This run uses the ASAP7 PDK with modified .lib files. The gates' delay, capacitance and power values were changed, so the results differ from those of the original ASAP7. The other PDK files (.lef, .gds, wire RC) are unchanged.

### src/rtl/uart_rx_pkg.sv
// Shared types and constants for the UART receive path.
package uart_rx_pkg;

    localparam int DATA_W  = 8;
    localparam int PRESC_W = 6;

    // bit_cnt value of the last data bit (data bits occupy 1..DATA_W)
    localparam logic [3:0] LAST_DATA_BIT = 4'(DATA_W);

    localparam logic PAR_EVEN = 1'b0;
    localparam logic PAR_ODD  = 1'b1;

    typedef enum logic [2:0] {
        IDLE,
        START,
        DATA,
        PARITY,
        STOP
    } rx_state_e;

endpackage

### src/rtl/uart_rx_edge_bit_cnt.sv
// Oversample edge counter and bit counter for the UART receiver.
// edge_cnt runs 0..prescale-1 while enabled; bit_end marks the last edge
// of a bit, where edge_cnt wraps and bit_cnt advances.
module uart_rx_edge_bit_cnt
    import uart_rx_pkg::*;
(
    input  logic               CLK,
    input  logic               RST,
    input  logic               enable,
    input  logic               clear,
    input  logic [PRESC_W-1:0] prescale,
    output logic [PRESC_W-1:0] edge_cnt,
    output logic [3:0]         bit_cnt,
    output logic               bit_end
);

    localparam logic [PRESC_W-1:0] PRESC_ONE = 1;

    logic [PRESC_W-1:0] edge_cnt_q, edge_cnt_d;
    logic [3:0]         bit_cnt_q, bit_cnt_d;

    assign bit_end  = enable && (edge_cnt_q == (prescale - PRESC_ONE));
    assign edge_cnt = edge_cnt_q;
    assign bit_cnt  = bit_cnt_q;

    // Next counter values: clear wins, otherwise count edges and wrap at bit end
    always_comb begin
        edge_cnt_d = edge_cnt_q;
        bit_cnt_d  = bit_cnt_q;
        if (clear) begin
            edge_cnt_d = '0;
            bit_cnt_d  = '0;
        end else if (enable) begin
            if (bit_end) begin
                edge_cnt_d = '0;
                bit_cnt_d  = bit_cnt_q + 4'd1;
            end else begin
                edge_cnt_d = edge_cnt_q + PRESC_ONE;
            end
        end
    end

    // Counter registers
    always_ff @(posedge CLK or negedge RST) begin
        if (!RST) begin
            edge_cnt_q <= '0;
            bit_cnt_q  <= '0;
        end else begin
            edge_cnt_q <= edge_cnt_d;
            bit_cnt_q  <= bit_cnt_d;
        end
    end

endmodule

### src/rtl/uart_rx_fsm.sv
// UART receive frame controller: detects the start bit, times each bit via
// the edge/bit counters, strobes the deserializer once per data bit and
// checks parity and stop bits. Frame settings are latched at start detection.
module uart_rx_fsm
    import uart_rx_pkg::*;
(
    input  logic               CLK,
    input  logic               RST,
    input  logic               RX_IN,
    input  logic [PRESC_W-1:0] Prescale,
    input  logic               PAR_EN,
    input  logic               PAR_TYP,
    input  logic               Sampled_Bit,
    output logic               Sampler_Enable,
    output logic [PRESC_W-1:0] edge_cnt,
    output logic [3:0]         bit_cnt,
    output logic               Deserializer_Enable,
    output logic               Data_Valid,
    output logic               Parity_Error,
    output logic               Stop_Error
);

    rx_state_e          state_q, state_d;
    logic [PRESC_W-1:0] prescale_q, prescale_d;
    logic               par_en_q, par_en_d;
    logic               par_typ_q, par_typ_d;
    logic               parity_acc_q, parity_acc_d;
    logic               par_err_q, par_err_d;
    logic               stop_err_q, stop_err_d;
    logic               data_valid_q, data_valid_d;
    logic               deser_en;
    logic               bit_end;
    logic               expected_par;

    // Counters run outside IDLE and are zeroed whenever the FSM is (re)entering IDLE
    uart_rx_edge_bit_cnt u_cnt (
        .CLK      (CLK),
        .RST      (RST),
        .enable   (state_q != IDLE),
        .clear    (state_d == IDLE),
        .prescale (prescale_q),
        .edge_cnt (edge_cnt),
        .bit_cnt  (bit_cnt),
        .bit_end  (bit_end)
    );

    assign expected_par        = (par_typ_q == PAR_ODD) ? ~parity_acc_q : parity_acc_q;
    assign Sampler_Enable      = (state_q != IDLE);
    assign Deserializer_Enable = deser_en;
    assign Data_Valid          = data_valid_q;
    assign Parity_Error        = par_err_q;
    assign Stop_Error          = stop_err_q;

    // Next-state, frame checks and deserializer strobe
    always_comb begin
        state_d      = state_q;
        prescale_d   = prescale_q;
        par_en_d     = par_en_q;
        par_typ_d    = par_typ_q;
        parity_acc_d = parity_acc_q;
        par_err_d    = par_err_q;
        stop_err_d   = stop_err_q;
        data_valid_d = 1'b0;
        deser_en     = 1'b0;
        case (state_q)
            IDLE: begin
                if (!RX_IN) begin
                    state_d      = START;
                    prescale_d   = Prescale;
                    par_en_d     = PAR_EN;
                    par_typ_d    = PAR_TYP;
                    parity_acc_d = 1'b0;
                    par_err_d    = 1'b0;
                    stop_err_d   = 1'b0;
                end
            end
            START: begin
                if (bit_end) begin
                    state_d = Sampled_Bit ? IDLE : DATA;
                end
            end
            DATA: begin
                if (bit_end) begin
                    deser_en     = 1'b1;
                    parity_acc_d = parity_acc_q ^ Sampled_Bit;
                    if (bit_cnt == LAST_DATA_BIT) begin
                        state_d = par_en_q ? PARITY : STOP;
                    end
                end
            end
            PARITY: begin
                if (bit_end) begin
                    if (Sampled_Bit != expected_par) begin
                        par_err_d = 1'b1;
                    end
                    state_d = STOP;
                end
            end
            STOP: begin
                if (bit_end) begin
                    if (!Sampled_Bit) begin
                        stop_err_d = 1'b1;
                    end
                    data_valid_d = Sampled_Bit && !par_err_q;
                    state_d      = IDLE;
                end
            end
            default: begin
                state_d = IDLE;
            end
        endcase
    end

    // State, latched frame settings and registered status
    always_ff @(posedge CLK or negedge RST) begin
        if (!RST) begin
            state_q      <= IDLE;
            prescale_q   <= '0;
            par_en_q     <= 1'b0;
            par_typ_q    <= 1'b0;
            parity_acc_q <= 1'b0;
            par_err_q    <= 1'b0;
            stop_err_q   <= 1'b0;
            data_valid_q <= 1'b0;
        end else begin
            state_q      <= state_d;
            prescale_q   <= prescale_d;
            par_en_q     <= par_en_d;
            par_typ_q    <= par_typ_d;
            parity_acc_q <= parity_acc_d;
            par_err_q    <= par_err_d;
            stop_err_q   <= stop_err_d;
            data_valid_q <= data_valid_d;
        end
    end

endmodule

### config.mk
export PLATFORM = asap7
export DESIGN_NAME = uart_rx_fsm
export DESIGN_NICKNAME = d
export VERILOG_FILES = /design/src/rtl/uart_rx_pkg.sv /design/src/rtl/uart_rx_edge_bit_cnt.sv /design/src/rtl/uart_rx_fsm.sv
export SDC_FILE = /design/constraint.sdc
export NUM_CORES = 1
export LEC_CHECK = 0
export ABC_CLOCK_PERIOD_IN_PS = 620
export BC_NLDM_LIB_FILES = /design/modified/asap7sc7p5t_AO_RVT_FF_nldm_211120.lib /design/modified/asap7sc7p5t_INVBUF_RVT_FF_nldm_220122.lib /design/modified/asap7sc7p5t_OA_RVT_FF_nldm_211120.lib /design/modified/asap7sc7p5t_SIMPLE_RVT_FF_nldm_211120.lib /design/modified/asap7sc7p5t_SEQ_RVT_FF_nldm_220123.lib
export BUFFER_PORTS_ARGS = -buffer_cell BUFx2_ASAP7_75t_R
export CAP_MARGIN = 20
export CORE_UTILIZATION = 40
export CORNER = BC
export CTS_CLUSTER_SIZE = 12
export DETAILED_ROUTE_END_ITERATION = 10
export PLACE_DENSITY_LB_ADDON = 0.3
export SLEW_MARGIN = 20
export SYNTH_ARGS = -nofsm -noshare
export SYNTH_HDL_FRONTEND = slang
export SYNTH_HIERARCHICAL = 1
export SYNTH_MINIMUM_KEEP_SIZE = 0
export SYNTH_SLANG_ARGS = --single-unit
### constraint.sdc
# times in ps, capacitances in fF
create_clock -name CLK -period 620 [get_ports CLK]
set_clock_uncertainty 5 [all_clocks]
set_input_delay 124 -clock CLK [delete_from_list [all_inputs] [get_ports CLK]]
set_output_delay 124 -clock CLK [all_outputs]
set_load 5 [all_outputs]
### asap7_excerpts/config.mk
# Excerpt of asap7/config.mk
# The design's config.mk overrides what is set with ?=.
export DONT_USE_CELLS          = *x1p*_ASAP7* *xp*_ASAP7*
export DONT_USE_CELLS          += SDF* ICG*
export PLACE_DENSITY ?= 0.60
export MIN_ROUTING_LAYER       ?= M2
export MIN_CLK_ROUTING_LAYER   ?= M4
export MAX_ROUTING_LAYER       ?= M7
### asap7_excerpts/tech.lef
# Excerpt of asap7/lef/asap7_tech_1x_201209.lef
LAYER M2
  TYPE ROUTING ;
  DIRECTION HORIZONTAL ;
  WIDTH 0.018 ;
  PITCH 0.045 0.036 ;
END M2
LAYER M3
  TYPE ROUTING ;
  DIRECTION VERTICAL ;
  PITCH 0.036 ;
  WIDTH 0.018 ;
END M3
LAYER M4
  TYPE ROUTING ;
  DIRECTION HORIZONTAL ;
  PITCH 0.048 ;
  WIDTH 0.024 ;
END M4
LAYER M5
  TYPE ROUTING ;
  DIRECTION VERTICAL ;
  PITCH 0.048 ;
  WIDTH 0.024 ;
END M5
LAYER M6
  TYPE ROUTING ;
  DIRECTION HORIZONTAL ;
  PITCH 0.064 ;
  WIDTH 0.032 ;
END M6
LAYER M7
  TYPE ROUTING ;
  DIRECTION VERTICAL ;
  PITCH 0.064 ;
  WIDTH 0.032 ;
  TYPE ROUTING ;
  DIRECTION VERTICAL ;
END M7
# Excerpt of asap7/lef/asap7sc7p5t_28_R_1x_220121a.lef
SITE asap7sc7p5t
  CLASS CORE ;
  SIZE 0.054 BY 0.270 ;
END asap7sc7p5t
### asap7_excerpts/setRC.tcl
# Excerpt of asap7/setRC.tcl
# Resistance in kohm and capacitance in fF, per um of wire. Final timing uses extracted values instead.
set_layer_rc -layer M2 -resistance 4.62311E-02 -capacitance 1.84542E-01
set_layer_rc -layer M3 -resistance 3.63251E-02 -capacitance 1.53955E-01
set_layer_rc -layer M4 -resistance 2.03083E-02 -capacitance 1.89434E-01
set_layer_rc -layer M5 -resistance 1.93005E-02 -capacitance 1.71593E-01
set_layer_rc -layer M6 -resistance 1.18619E-02 -capacitance 1.76146E-01
set_layer_rc -layer M7 -resistance 1.25311E-02 -capacitance 1.47030E-01
set_wire_rc -signal -resistance 3.23151E-02 -capacitance 1.73323E-01
set_wire_rc -clock -resistance 5.13971E-02 -capacitance 1.44549E-01
### asap7_excerpts/modified/cells.lib
/* Modified .lib (not the original ASAP7 values) */
/* Excerpt of the modified library that the flow read. It holds, for a selection of cell families,
   the type with the most instances after synthesis. It also covers part of the worst setup path
   after synthesis. Some of that path's arcs have their delay table, with only the index points near
   the path's slews and loads. Further tables are examples, with their first few index points only.
   Units and nominal conditions, the same in each file, are given once. Everything else is left out.
   */
/* /design/modified/asap7sc7p5t_AO_RVT_FF_nldm_211120.lib (modified) */
library (asap7sc7p5t_AO_RVT_FF_nldm_211120) {
  delay_model : table_lookup;
  capacitive_load_unit (1,ff);
  leakage_power_unit : "1pW";
  time_unit : "1ps";
  voltage_unit : "1V";
  nom_voltage : 0.77;
  lu_table_template (delay_template_7x7_x1) {
    variable_1 : input_net_transition;
    variable_2 : total_output_net_capacitance;
  }
  power_lut_template (power_template_7x7_x1) {
    variable_1 : input_transition_time;
    variable_2 : total_output_net_capacitance;
  }
  cell (AO21x1_ASAP7_75t_R) {
    area : 0.08748;
    leakage_power () {
      value : 34.4463;
    }
    pin (Y) {
      direction : output;
      function : "(A1 * A2) + (B)";
      internal_power () {
        related_pin : "B";
        when : "(!A1 * !A2)";
        rise_power (power_template_7x7_x1) {
          index_1 ("5, 10, 20");
          index_2 ("0.72, 1.44");
          values ( \
            "0.10837, 0.113468", \
            "0.103166, 0.107361", \
            "0.10012, 0.103922" \
          );
        }
      }
    }
    pin (A1) {
      direction : input;
      capacitance : 0.77501;
    }
    pin (A2) {
      direction : input;
      capacitance : 0.792716;
    }
    pin (B) {
      direction : input;
      capacitance : 0.793079;
    }
  }
  cell (AOI211x1_ASAP7_75t_R) {
    area : 0.17496;
    pin (Y) {
      direction : output;
      function : "(!A1 * !B * !C) + (!A2 * !B * !C)";
      timing () {
        related_pin : "A2";
        timing_sense : negative_unate;
        timing_type : combinational;
        cell_rise (delay_template_7x7_x1) {
          index_1 ("20, 40");
          index_2 ("2.88, 5.76");
          values ( \
            "24.676, 37.8133", \
            "28.0807, 41.9214" \
          );
        }
      }
    }
    pin (A1) {
      direction : input;
      capacitance : 1.14471;
    }
    pin (A2) {
      direction : input;
      capacitance : 1.24625;
    }
    pin (B) {
      direction : input;
      capacitance : 1.21884;
    }
    pin (C) {
      direction : input;
      capacitance : 1.3246;
    }
  }
}
/* /design/modified/asap7sc7p5t_INVBUF_RVT_FF_nldm_220122.lib (modified) */
library (asap7sc7p5t_INVBUF_RVT_FF_nldm_211120) {
  lu_table_template (delay_template_7x7_x1) {
    variable_1 : input_net_transition;
    variable_2 : total_output_net_capacitance;
  }
  power_lut_template (power_template_7x7_x1) {
    variable_1 : input_transition_time;
    variable_2 : total_output_net_capacitance;
  }
  cell (BUFx3_ASAP7_75t_R) {
    area : 0.08748;
    leakage_power () {
      value : 62.6232;
    }
    pin (Y) {
      direction : output;
      function : "A";
      timing () {
        related_pin : "A";
        timing_sense : positive_unate;
        timing_type : combinational;
        cell_rise (delay_template_7x7_x1) {
          index_1 ("5, 10");
          index_2 ("1.44, 2.88, 5.76");
          values ( \
            "11.7151, 13.4034, 16.3302", \
            "13.2591, 14.9254, 17.841" \
          );
        }
      }
    }
    pin (A) {
      direction : input;
      capacitance : 0.804475;
    }
  }
  cell (INVx1_ASAP7_75t_R) {
    area : 0.04374;
    leakage_power () {
      value : 15.0035;
    }
    pin (Y) {
      direction : output;
      function : "!A";
      internal_power () {
        related_pin : "A";
        rise_power (power_template_7x7_x1) {
          index_1 ("5, 10");
          index_2 ("0.72, 1.44");
          values ( \
            "0.149869, 0.154352", \
            "0.144299, 0.146996" \
          );
        }
      }
    }
    pin (A) {
      direction : input;
      capacitance : 0.629019;
    }
  }
  cell (INVx2_ASAP7_75t_R) {
    area : 0.05832;
    pin (Y) {
      direction : output;
      function : "!A";
      timing () {
        related_pin : "A";
        timing_sense : negative_unate;
        timing_type : combinational;
        cell_fall (delay_template_7x7_x1) {
          index_1 ("10, 20");
          index_2 ("1.44, 2.88, 5.76");
          values ( \
            "4.5829, 6.31421, 9.14841", \
            "5.76283, 8.07343, 11.6038" \
          );
        }
      }
    }
    pin (A) {
      direction : input;
      capacitance : 1.21481;
    }
  }
}
/* /design/modified/asap7sc7p5t_OA_RVT_FF_nldm_211120.lib (modified) */
library (asap7sc7p5t_OA_RVT_FF_nldm_211120) {
  lu_table_template (delay_template_7x7_x1) {
    variable_1 : input_net_transition;
    variable_2 : total_output_net_capacitance;
  }
  cell (OA21x2_ASAP7_75t_R) {
    area : 0.10206;
    leakage_power () {
      value : 93.5305;
    }
    pin (Y) {
      direction : output;
      function : "(A1 * B) + (A2 * B)";
      timing () {
        related_pin : "A1";
        timing_sense : positive_unate;
        timing_type : combinational;
        cell_rise (delay_template_7x7_x1) {
          index_1 ("5, 10");
          index_2 ("1.44, 2.88");
          values ( \
            "18.9361, 22", \
            "20.7055, 23.7701" \
          );
        }
      }
    }
    pin (A1) {
      direction : input;
      capacitance : 0.729661;
    }
    pin (A2) {
      direction : input;
      capacitance : 0.765218;
    }
    pin (B) {
      direction : input;
      capacitance : 0.750859;
    }
  }
}
/* /design/modified/asap7sc7p5t_SIMPLE_RVT_FF_nldm_211120.lib (modified) */
library (asap7sc7p5t_SIMPLE_RVT_FF_nldm_250407) {
  lu_table_template (delay_template_7x7) {
    variable_1 : input_net_transition;
    variable_2 : total_output_net_capacitance;
  }
  cell (AND2x2_ASAP7_75t_R) {
    area : 0.08748;
    cell_leakage_power : 76.7672;
    leakage_power () {
      value : 76.7672;
    }
    pin (Y) {
      direction : output;
      function : "(A * B)";
    }
    pin (A) {
      direction : input;
      capacitance : 0.542906;
    }
    pin (B) {
      direction : input;
      capacitance : 0.553931;
    }
  }
  cell (AND5x2_ASAP7_75t_R) {
    area : 0.2916;
    pin (Y) {
      direction : output;
      function : "(A * B * C * D * E)";
      timing () {
        related_pin : "A";
        timing_sense : positive_unate;
        timing_type : combinational;
        cell_rise (delay_template_7x7) {
          index_1 ("20, 40");
          index_2 ("5.76, 11.52");
          values ( \
            "33.0471, 42.201", \
            "36.9938, 46.2847" \
          );
        }
      }
    }
    pin (A) {
      direction : input;
      capacitance : 1.04316;
    }
    pin (B) {
      direction : input;
      capacitance : 0.997056;
    }
    pin (C) {
      direction : input;
      capacitance : 1.02757;
    }
    pin (D) {
      direction : input;
      capacitance : 0.995606;
    }
    pin (E) {
      direction : input;
      capacitance : 0.984355;
    }
  }
  cell (NAND2x1_ASAP7_75t_R) {
    area : 0.08748;
    cell_leakage_power : 40.8928;
    leakage_power () {
      value : 40.8928;
    }
    pin (Y) {
      direction : output;
      function : "(!A) + (!B)";
      timing () {
        related_pin : "B";
        timing_sense : negative_unate;
        timing_type : combinational;
        cell_rise (delay_template_7x7) {
          index_1 ("10, 20");
          index_2 ("5.76, 11.52");
          values ( \
            "25.0902, 42.7523", \
            "29.0213, 46.7474" \
          );
        }
      }
    }
    pin (A) {
      direction : input;
      capacitance : 1.10056;
    }
    pin (B) {
      direction : input;
      capacitance : 1.10216;
    }
  }
  cell (NOR2x1_ASAP7_75t_R) {
    area : 0.08748;
    cell_leakage_power : 24.7714;
    leakage_power () {
      value : 24.7714;
    }
    pin (Y) {
      direction : output;
      function : "(!A * !B)";
      timing () {
        related_pin : "A";
        timing_sense : negative_unate;
        timing_type : combinational;
        cell_rise (delay_template_7x7) {
          index_1 ("5, 10, 20");
          index_2 ("0.72, 1.44");
          values ( \
            "9.54156, 12.1981", \
            "11.2554, 13.9967", \
            "13.4634, 16.7318" \
          );
        }
      }
    }
    pin (A) {
      direction : input;
      capacitance : 1.11123;
    }
    pin (B) {
      direction : input;
      capacitance : 1.12627;
    }
  }
  cell (OR3x1_ASAP7_75t_R) {
    area : 0.08748;
    cell_leakage_power : 32.0349;
    leakage_power () {
      value : 32.0349;
    }
    pin (Y) {
      direction : output;
      function : "(A) + (B) + (C)";
    }
    pin (A) {
      direction : input;
      capacitance : 0.588326;
    }
    pin (B) {
      direction : input;
      capacitance : 0.551868;
    }
    pin (C) {
      direction : input;
      capacitance : 0.581641;
    }
  }
  cell (OR5x1_ASAP7_75t_R) {
    area : 0.11664;
    pin (Y) {
      direction : output;
      function : "(A) + (B) + (C) + (D) + (E)";
      timing () {
        related_pin : "D";
        timing_sense : positive_unate;
        timing_type : combinational;
        cell_fall (delay_template_7x7) {
          index_1 ("5, 10");
          index_2 ("1.44, 2.88");
          values ( \
            "42.3958, 48.7905", \
            "43.5555, 49.9338" \
          );
        }
      }
    }
    pin (A) {
      direction : input;
      capacitance : 0.510606;
    }
    pin (B) {
      direction : input;
      capacitance : 0.47023;
    }
    pin (C) {
      direction : input;
      capacitance : 0.468427;
    }
    pin (D) {
      direction : input;
      capacitance : 0.468792;
    }
    pin (E) {
      direction : input;
      capacitance : 0.505484;
    }
  }
  cell (TIEHIx1_ASAP7_75t_R) {
    area : 0.04374;
    cell_leakage_power : 0.665931;
    leakage_power () {
      value : 0.665931;
    }
    pin (H) {
      direction : output;
      function : "1";
    }
  }
  cell (XNOR2x2_ASAP7_75t_R) {
    area : 0.16038;
    cell_leakage_power : 61.746;
    leakage_power () {
      value : 61.746;
    }
    pin (Y) {
      direction : output;
      function : "(A * B) + (!A * !B)";
      timing () {
        related_pin : "B";
        timing_sense : non_unate;
        timing_type : combinational;
        cell_rise (delay_template_7x7) {
          index_1 ("10, 20, 40, 80");
          index_2 ("1.44, 2.88");
          values ( \
            "17.8334, 19.6916", \
            "19.9935, 21.8505", \
            "22.9469, 24.8058", \
            "27.2119, 29.0804" \
          );
        }
      }
    }
    pin (A) {
      direction : input;
      capacitance : 0.984838;
    }
    pin (B) {
      direction : input;
      capacitance : 0.923049;
    }
  }
}
/* /design/modified/asap7sc7p5t_SEQ_RVT_FF_nldm_220123.lib (modified) */
library (asap7sc7p5t_SEQ_RVT_FF_nldm_220123) {
  lu_table_template (delay_template_7x7) {
    variable_1 : input_net_transition;
    variable_2 : total_output_net_capacitance;
  }
  power_lut_template (passive_power_template_7x1) {
    variable_1 : input_transition_time;
  }
  cell (DFFASRHQNx1_ASAP7_75t_R) {
    area : 0.37908;
    leakage_power () {
      value : 93.4288;
    }
    pin (QN) {
      direction : output;
      function : "IQN";
      timing () {
        related_pin : "CLK";
        timing_sense : non_unate;
        timing_type : rising_edge;
        cell_fall (delay_template_7x7) {
          index_1 ("5, 10, 20");
          index_2 ("2.88, 5.76, 11.52");
          values ( \
            "53.3025, 64.2845, 81.9953", \
            "55.0557, 66.0344, 83.7445", \
            "58.253, 69.2322, 86.9393" \
          );
        }
      }
    }
    pin (CLK) {
      direction : input;
      capacitance : 0.613845;
      internal_power () {
        when : "(!D * !RESETN * !SETN * !QN)";
        rise_power (passive_power_template_7x1) {
          index_1 ("5, 10, 20");
          values ( \
            "0.451575, 0.445041, 0.438712" \
          );
        }
      }
    }
    pin (D) {
      direction : input;
      capacitance : 0.760583;
    }
    pin (RESETN) {
      direction : input;
      capacitance : 0.979549;
    }
    pin (SETN) {
      direction : input;
      capacitance : 1.42064;
    }
    ff (IQN,IQNN) {
      clear : "!SETN";
      clocked_on : "CLK";
      next_state : "!D";
      preset : "!RESETN";
    }
  }
}
# results with the modified .lib
* Word level (Yosys, flattened, before mapping)
Index checks and enable logic that the tools add are counted.
** Storage, ports and cells
- Register bits :: 25
- Input bits :: 12
- Output and inout port bits :: 15
- Logic and storage cells :: 74
** Cells by class
- Add/subtract/negate cells :: 3
- Equality and inequality tests :: 13
- Mux-type cells :: 29
- Bitwise operators :: 3
- Reduce and logical (&&, ||, !) cells :: 16
** Operators by type and width (number)
- 3-bit 2-to-1 mux :: 7
- 6-bit 2-to-1 mux :: 3
- 3-bit case mux with 5 select lines :: 1
- 4-bit 2-to-1 mux :: 3
- 2-bit != test, second input constant :: 6
- 1-bit 2-to-1 mux :: 11
- 2-bit nonzero test :: 5
- 4-bit AND reduction :: 2
- 6-bit by 1-bit adder with 6-bit output, second input constant :: 1
- 3-bit by 2-bit == test with 1-bit output, second input constant :: 2
- 6-bit == test :: 1
- 3-bit logical NOT :: 2
- 1-bit case mux with 2 select lines :: 3
- 6-bit by 1-bit subtractor with 6-bit output, second input constant :: 1
- 4-bit by 1-bit adder with 4-bit output, second input constant :: 1
- 4-bit == test, second input constant :: 1
- 2-bit AND reduction :: 2
- 3-bit by 1-bit == test with 1-bit output, second input constant :: 1
- 3-bit == test, second input constant :: 1
- 3-bit AND reduction :: 1
- 3-bit nonzero test :: 1
- 1-bit logical AND :: 2
- 2-bit 2-to-1 mux :: 1
- 1-bit inverter :: 2
- 3 further kinds :: 3

* Logic depth before layout (Yosys ltp)
- Word-level depth :: 8
- Gate-level depth with buffers :: 15
- Depth with buffers taken out :: 15

* By module
The synthesis kept the hierarchy.
** Modules (own cells, without submodules)
- uart_rx_fsm :: times used 1, cells each 89, area an instance 12.131 um2, seq. area each 5.686 um2
- uart_rx_edge_bit_cnt :: times used 1, cells each 77, area an instance 10.600 um2, seq. area each 3.791 um2

* Worst setup path before layout
Ideal clock, no wire load.
- Path kind :: register to register
- Start point :: reg state_q[1]
- End point :: reg u_cnt.edge_cnt_q[4] (netlist: u_cnt/edge_cnt[4])
- Setup time :: 16.7 ps
- Arrival :: 443.1 ps
- Required time :: 598.3 ps
- Slack :: 155.1 ps
- Cell stages (with the launch flop) :: 16
- Path buffers :: 0
- Clock period less this slack :: 464.9 ps
- Path through :: DFFASRHQNx1 -> AND2x2 -> NAND2x1 -> INVx1 -> OR4x1 -> AOI211x1 -> AND2x2 -> INVx2 -> OR5x1 -> AOI22x1 -> AND5x2 -> INVx1 -> AO21x1 -> OR4x1 -> XNOR2x2 -> AND2x2
** On the way
- Word-level cells in the longest chain between the ends :: 6
- Elaborated cells on any way between the ends :: 19
- Classes of those cells :: eq/ne (4); mux (10); reduce/logical (5)
** RTL lines
- from (decl) :: line uart_rx_fsm.sv:23 : rx_state_e state_q, state_d;
- from (signal assigned) :: line uart_rx_fsm.sv:126 : state_q <= state_d;
- 3-bit nonzero test (*)
- net Sampler_Enable :: line uart_rx_fsm.sv:14 : output logic Sampler_Enable,
- 1-bit logical AND (*) :: line uart_rx_edge_bit_cnt.sv:22 : assign bit_end = enable && (edge_cnt_q == (prescale - PRESC_ONE));
- net bit_end :: line uart_rx_fsm.sv:32 : logic bit_end;
- 3-bit 2-to-1 mux, on equally long branches
- 3-bit case mux with 5 select lines :: line uart_rx_fsm.sv:65 : case (state_q)
- 3-bit logical NOT :: line uart_rx_fsm.sv:40 : .clear (state_d == IDLE),
- 6-bit 2-to-1 mux or 2-bit nonzero test (tied branches)
- to (signal assigned) :: line uart_rx_edge_bit_cnt.sv:49 : edge_cnt_q <= edge_cnt_d;
- to (decl) :: line uart_rx_edge_bit_cnt.sv:19 : logic [PRESC_W-1:0] edge_cnt_q, edge_cnt_d;
Mark *: on every way through the listed nets, which the timed path passes. The rest lies on a longest branch. The select of a mux whose other input is x is not followed.
A chain may end at the register's enable or synchronous reset.

* Worst setup path after layout
- Start point :: reg state_q[1]
- End point :: reg u_cnt.edge_cnt_q[4] (netlist: u_cnt/edge_cnt[4])
** On the way
- Word-level cells in the longest chain between the ends :: 6
- Elaborated cells on any way between the ends :: 19
- Classes of those cells :: eq/ne (4); mux (10); reduce/logical (5)
** RTL lines
- 3-bit nonzero test (*) :: line uart_rx_fsm.sv:39 : .enable (state_q != IDLE),
- 1-bit logical AND (*) :: line uart_rx_edge_bit_cnt.sv:22
- net bit_end :: line uart_rx_fsm.sv:32
- 3-bit 2-to-1 mux, on equally long branches
- 3-bit case mux with 5 select lines :: line uart_rx_fsm.sv:65
- 3-bit logical NOT :: line uart_rx_fsm.sv:40
- 6-bit 2-to-1 mux or 2-bit nonzero test (tied branches)
Marks and branches as above.

* Use of the excerpt's cells after synthesis
** Cells by type
- INVx1 :: number 29, total area 1.268 um2
- DFFASRHQNx1 :: number 25, total area 9.477 um2
- AO21x1 :: number 14, total area 1.225 um2
- OR3x1 :: number 12, total area 1.050 um2
- AND2x2 :: number 10, total area 0.875 um2
- NAND2x1 :: number 8, total area 0.700 um2
- XNOR2x2 :: number 6, total area 0.962 um2
- OA21x2 :: number 5, total area 0.510 um2
- NOR2x1 :: number 4, total area 0.350 um2
- AOI211x1 :: number 2, total area 0.350 um2
- OR5x1 :: number 2, total area 0.233 um2
- BUFx3 :: number 2, total area 0.175 um2
- INVx2 :: number 2, total area 0.117 um2
- TIEHIx1 :: number 2, total area 0.087 um2
- AND5x2 :: number 1, total area 0.292 um2
- types not in the excerpt (16) :: number 42, total area 5.059 um2
- total :: number 166, total area 22.730 um2

* Slew, load and delay along the worst setup path after synthesis
Ideal clock, no wire load.
** Launch
- Path kind :: register to register
- Launch clock arrival :: 0.0 ps
** Arcs
- DFFASRHQNx1 :: pins CLK->QN, edges rise->fall, input transition 0.0 ps, fanout 7, load 4.99 fF, cell delay 59.6 ps, output arrival 59.6 ps
- AND2x2 :: pins A->Y, edges fall->fall, input transition 42.0 ps, fanout 4, load 3.03 fF, cell delay 28.3 ps, output arrival 87.9 ps
- NAND2x1 :: pins B->Y, edges fall->rise, input transition 12.2 ps, fanout 4, load 6.92 fF, cell delay 29.5 ps, output arrival 117.4 ps
- INVx1 :: pins A->Y, edges rise->fall, input transition 60.7 ps, fanout 2, load 1.32 fF, cell delay 11.6 ps, output arrival 129.0 ps
- OR4x1 :: pins C->Y, edges fall->fall, input transition 15.1 ps, fanout 2, load 2.43 fF, cell delay 40.8 ps, output arrival 169.8 ps
- AOI211x1 :: pins A2->Y, edges fall->rise, input transition 23.3 ps, fanout 5, load 3.39 fF, cell delay 27.6 ps, output arrival 197.4 ps
- AND2x2 :: pins B->Y, edges rise->rise, input transition 43.4 ps, fanout 7, load 5.05 fF, cell delay 28.7 ps, output arrival 226.1 ps
- INVx2 :: pins A->Y, edges rise->fall, input transition 19.8 ps, fanout 4, load 2.21 fF, cell delay 7.0 ps, output arrival 233.1 ps
- OR5x1 :: pins D->Y, edges fall->fall, input transition 8.3 ps, fanout 1, load 1.48 fF, cell delay 43.3 ps, output arrival 276.4 ps
- AOI22x1 :: pins A1->Y, edges fall->rise, input transition 19.6 ps, fanout 2, load 1.67 fF, cell delay 19.1 ps, output arrival 295.5 ps
- AND5x2 :: pins A->Y, edges rise->rise, input transition 23.9 ps, fanout 3, load 2.49 fF, cell delay 28.6 ps, output arrival 324.1 ps
- INVx1 :: pins A->Y, edges rise->fall, input transition 15.5 ps, fanout 5, load 3.33 fF, cell delay 11.5 ps, output arrival 335.6 ps
- AO21x1 :: pins A2->Y, edges fall->fall, input transition 15.8 ps, fanout 5, load 3.28 fF, cell delay 28.0 ps, output arrival 363.6 ps
- OR4x1 :: pins D->Y, edges fall->fall, input transition 23.4 ps, fanout 4, load 3.27 fF, cell delay 45.7 ps, output arrival 409.3 ps
- XNOR2x2 :: pins B->Y, edges fall->rise, input transition 28.9 ps, fanout 1, load 0.55 fF, cell delay 20.2 ps, output arrival 429.5 ps
- AND2x2 :: pins B->Y, edges rise->rise, input transition 5.6 ps, fanout 1, load 0.76 fF, cell delay 13.7 ps, output arrival 443.1 ps
** End of the path
- Arrival :: 443.1 ps
- Required time :: 598.3 ps
- Slack :: 155.1 ps

# results with the modified .lib
==> flow_summary.rst <==
.. list-table::
   :header-rows: 1

   * - Metric
     - Value
   * - # Post-CTS Setup Buffers
     - 0
   * - Std-Cell Core Area
     - 54.7 um^2
   * - Utilization after layout
     - approximately 50%
   * - Normalized max-slew margin
     - just under 70%
   * - Pin count of the biggest net entering global routing
     - 26
   * - Leakage power summed over all cells
     - ~8.5 nW
   * - Portion of the clock cycle consumed by the worst path in the final layout
     - 77.4%
   * - Post-synthesis cell area
     - 22.7 um^2
   * - Area leader, netlist
     - DFFASRHQNx1
   * - Drt first-iter violations
     - 55
   * - Biggest area contributors in the synthesized netlist
     - DFFASRHQNx1, INVx1, AO21x1
   * - Proportion of layout cells with a drive suffix above 1
     - 31.9%
   * - Number of nets in the finished design
     - 229
   * - Total power density per cell area
     - 3540 nW/um^2
   * - Pins Over Slew Limit
     - 0
   * - Synth-to-layout area growth
     - 21.1%
   * - Post-DR wirelength/cell
     - approximately 1.5 um
   * - Required time worst endpoint
     - roughly 640 ps
   * - Latest clock arrival within the worst-skew pair
     - ~43 ps
   * - Setup violators final
     - 0
   * - Unrepaired setup endpoints after global routing
     - false
   * - Vias in the first global route
     - roughly 1,500
   * - Mean instance size in the synthesized netlist
     - 0.137 um^2
   * - Seq. cell area
     - 9.48 um^2
   * - ANT nets after route
     - 0
   * - Share of the synthesized area in the top cell type
     - a little over two fifths
   * - Max FO, Critical Path
     - 7
   * - # diodes
     - 0
   * - Multi-input combinational cell area
     - roughly 12 um^2
   * - Max Clock Freq
     - around 2.1 GHz
   * - Global placer's final weighted congestion
     - between 0.5 and 0.6
   * - Deepest level of the CTS H-tree
     - 1
   * - Startpoint-to-endpoint class of the critical path
     - register to register
   * - Hpwl dp
     - roughly 320 um
   * - Remaining Overflow, GRT
     - 0
   * - Die width
     - around 9.5 um
   * - Max Buffers Root-to-Sink
     - 2
   * - Flip-flop and latch count after synthesis
     - 25
   * - Post-layout minimum cycle time
     - 480 ps
   * - Hold violation total from the final report
     - 0
   * - CTS root buf
     - BUFx2
   * - PortBufs
     - 26
   * - Hold slack final
     - 50.1 ps
   * - Number of library cell types mapped by synthesis
     - 31
   * - Count leader, synth
     - INVx1
   * - Number of synthesis warnings
     - 33
   * - Hold crit path type
     - register to register
   * - Overall routed net length
     - between 300 and 400 um
   * - Vias
     - ~1,600
   * - Wire length of the first global-routing pass
     - around 670 um
   * - Fin Setup TNS
     - 0 ps
   * - DRC Markers
     - 0
   * - Setup crit start kind
     - register
   * - Clock net sink count
     - 25
   * - Clock-pin slew reported for the worst setup and hold paths after clock tree synthesis
     - 43 ps
   * - Status
     - finished, final reports clean
   * - Crit. End Element
     - register
   * - DRT Pass-1 Iters
     - 3
   * - Number of maximum-capacitance violations
     - 0
   * - Portion of the post-synthesis area used by sequential elements
     - roughly two fifths
   * - I/O pin total
     - 27
   * - Top cells by instance count after synthesis
     - INVx1, DFFASRHQNx1, AO21x1, OR3x1
   * - Die area
     - 91.0 um^2
   * - Die height
     - roughly 9.5 um
   * - Overall global routing resource usage
     - 5.77%
   * - Worst IR drop on VDD
     - approximately 1.2 mV
   * - Commonest register cell after synthesis
     - DFFASRHQNx1
   * - Post-CTS resize count
     - 0
   * - TritonCTS clock tree
     - built
   * - Starting density of the core
     - ~42%
   * - Count of hold-fix buffers inserted at cts
     - 0
   * - Worst-margin pin slew
     - 101 ps
   * - Fill cell total of the finished layout
     - 307
   * - Num rows
     - 27
   * - Count of mapped cells out of synthesis
     - 166
   * - Fraction of synthesis flops using an asynchronous set or reset pin
     - 100%
   * - CTS Buf Count
     - 3
   * - Endpoint arrival time on the critical path
     - between 500 and 600 ps
   * - Vias/cell
     - 5.97
-- cell families (layout without fill, tap and decap cells) --
group                     Yosys count  after routing  synth area share, %
AOI/OAI and AO/OA                  30             30                 14.9
xor gates and xnor gates            9              9                 6.35
buffers and inverters              34             61                 7.18
DFF                                25             25                 41.7
other                               2             25                0.385
and+or+nand+nor                    66             66                 29.5
-- layout by cell type (no fill, tap or decap), drive strengths merged, types with 6 or more instances in the layout --
master	instances
BUF	29
DFFASRHQN	25
AND2	10
AO21	14
NAND2	8
INV	31
XNOR2	6
OR3	13
TIEHI	25
AND3	10
OR4	6
-- per-stage QoR --
stage	instance area (um^2)	total power, mW	setup slack, ps	instances
2_1_floorplan	23.7	0.0575	155	189
3_3_place_gp	27.0	0.0614	156	266
3_5_place_dp	27.0	0.0614	149	266
4_1_cts	27.5	0.0979	140	270
5_1_grt	27.5	0.100	121	270
6_report	27.5	0.0975	140	270
-- power by group --
group / internal (mW) / leakage [nW] / switching [mW]
logic: 0.00227 / 7.04 / 0.00391
registers: 0.0536 / 1.36 / 0
clock network: 0.0126 / 0.116 / 0.0251
-- final cells by class --
class,instances,share of cell area (%)
clock buffers,3,0.794
clock inverters,1,1.27
tie cells,25,3.97
repair buffers,26,6.89
well taps,54,5.72
inverters,31,5.03
flip-flops and latches,25,34.4
multi-input cells,105,41.9
-- critical path: stages (launching register included) --
cell and delay, ps:
DFFASRHQNx1 73, AND2x2 30, NAND2x1 18, INVx1 10
OR4x1 41, AOI211x1 30, AND2x2 30, INVx2 8
OR5x1 44, AOI22x1 20, AND5x2 29, INVx1 13
AO21x1 30, OR4x1 47, XNOR2x2 21, AND2x2 14
-- routing by layer --
layer | global-route usage (%) | wire (um) | up-vias
M1 | - | - | 628
M2 | 13.3 | 153 | 883
M3 | 11.2 | 189 | 83
M4 | 1.56 | 35 | 19
M5 | 2.21 | 14 | 0
M6 | 0 | 0 | 0
M7 | 0 | 0 | -
-- flip-flops by register name, indices dropped and copies added, names as in the netlist --
name,count
u_cnt/edge_cnt,6
par_en_q,1
Parity_Error,1
parity_acc_q,1
par_typ_q,1
u_cnt/bit_cnt,4
Data_Valid,1
Stop_Error,1
state_q,3
prescale_q,6
-- path summary, 6_finish.rpt --
path                       slack, ps  cells past startpoint                end             start
setup / recovery                 140                     15  u_cnt/edge_cnt[4]        state_q[1]
max in group asynchronous        502                      1   u_cnt/bit_cnt[3]               RST
min in group asynchronous         79                      1      prescale_q[5]               RST
hold reg to reg                   50                      1   u_cnt/bit_cnt[1]  u_cnt/bit_cnt[1]
setup reg to reg                 140                     15  u_cnt/edge_cnt[4]        state_q[1]
hold / removal                    50                      1   u_cnt/bit_cnt[1]  u_cnt/bit_cnt[1]
Note: power is estimated with default switching activity, not from simulation.
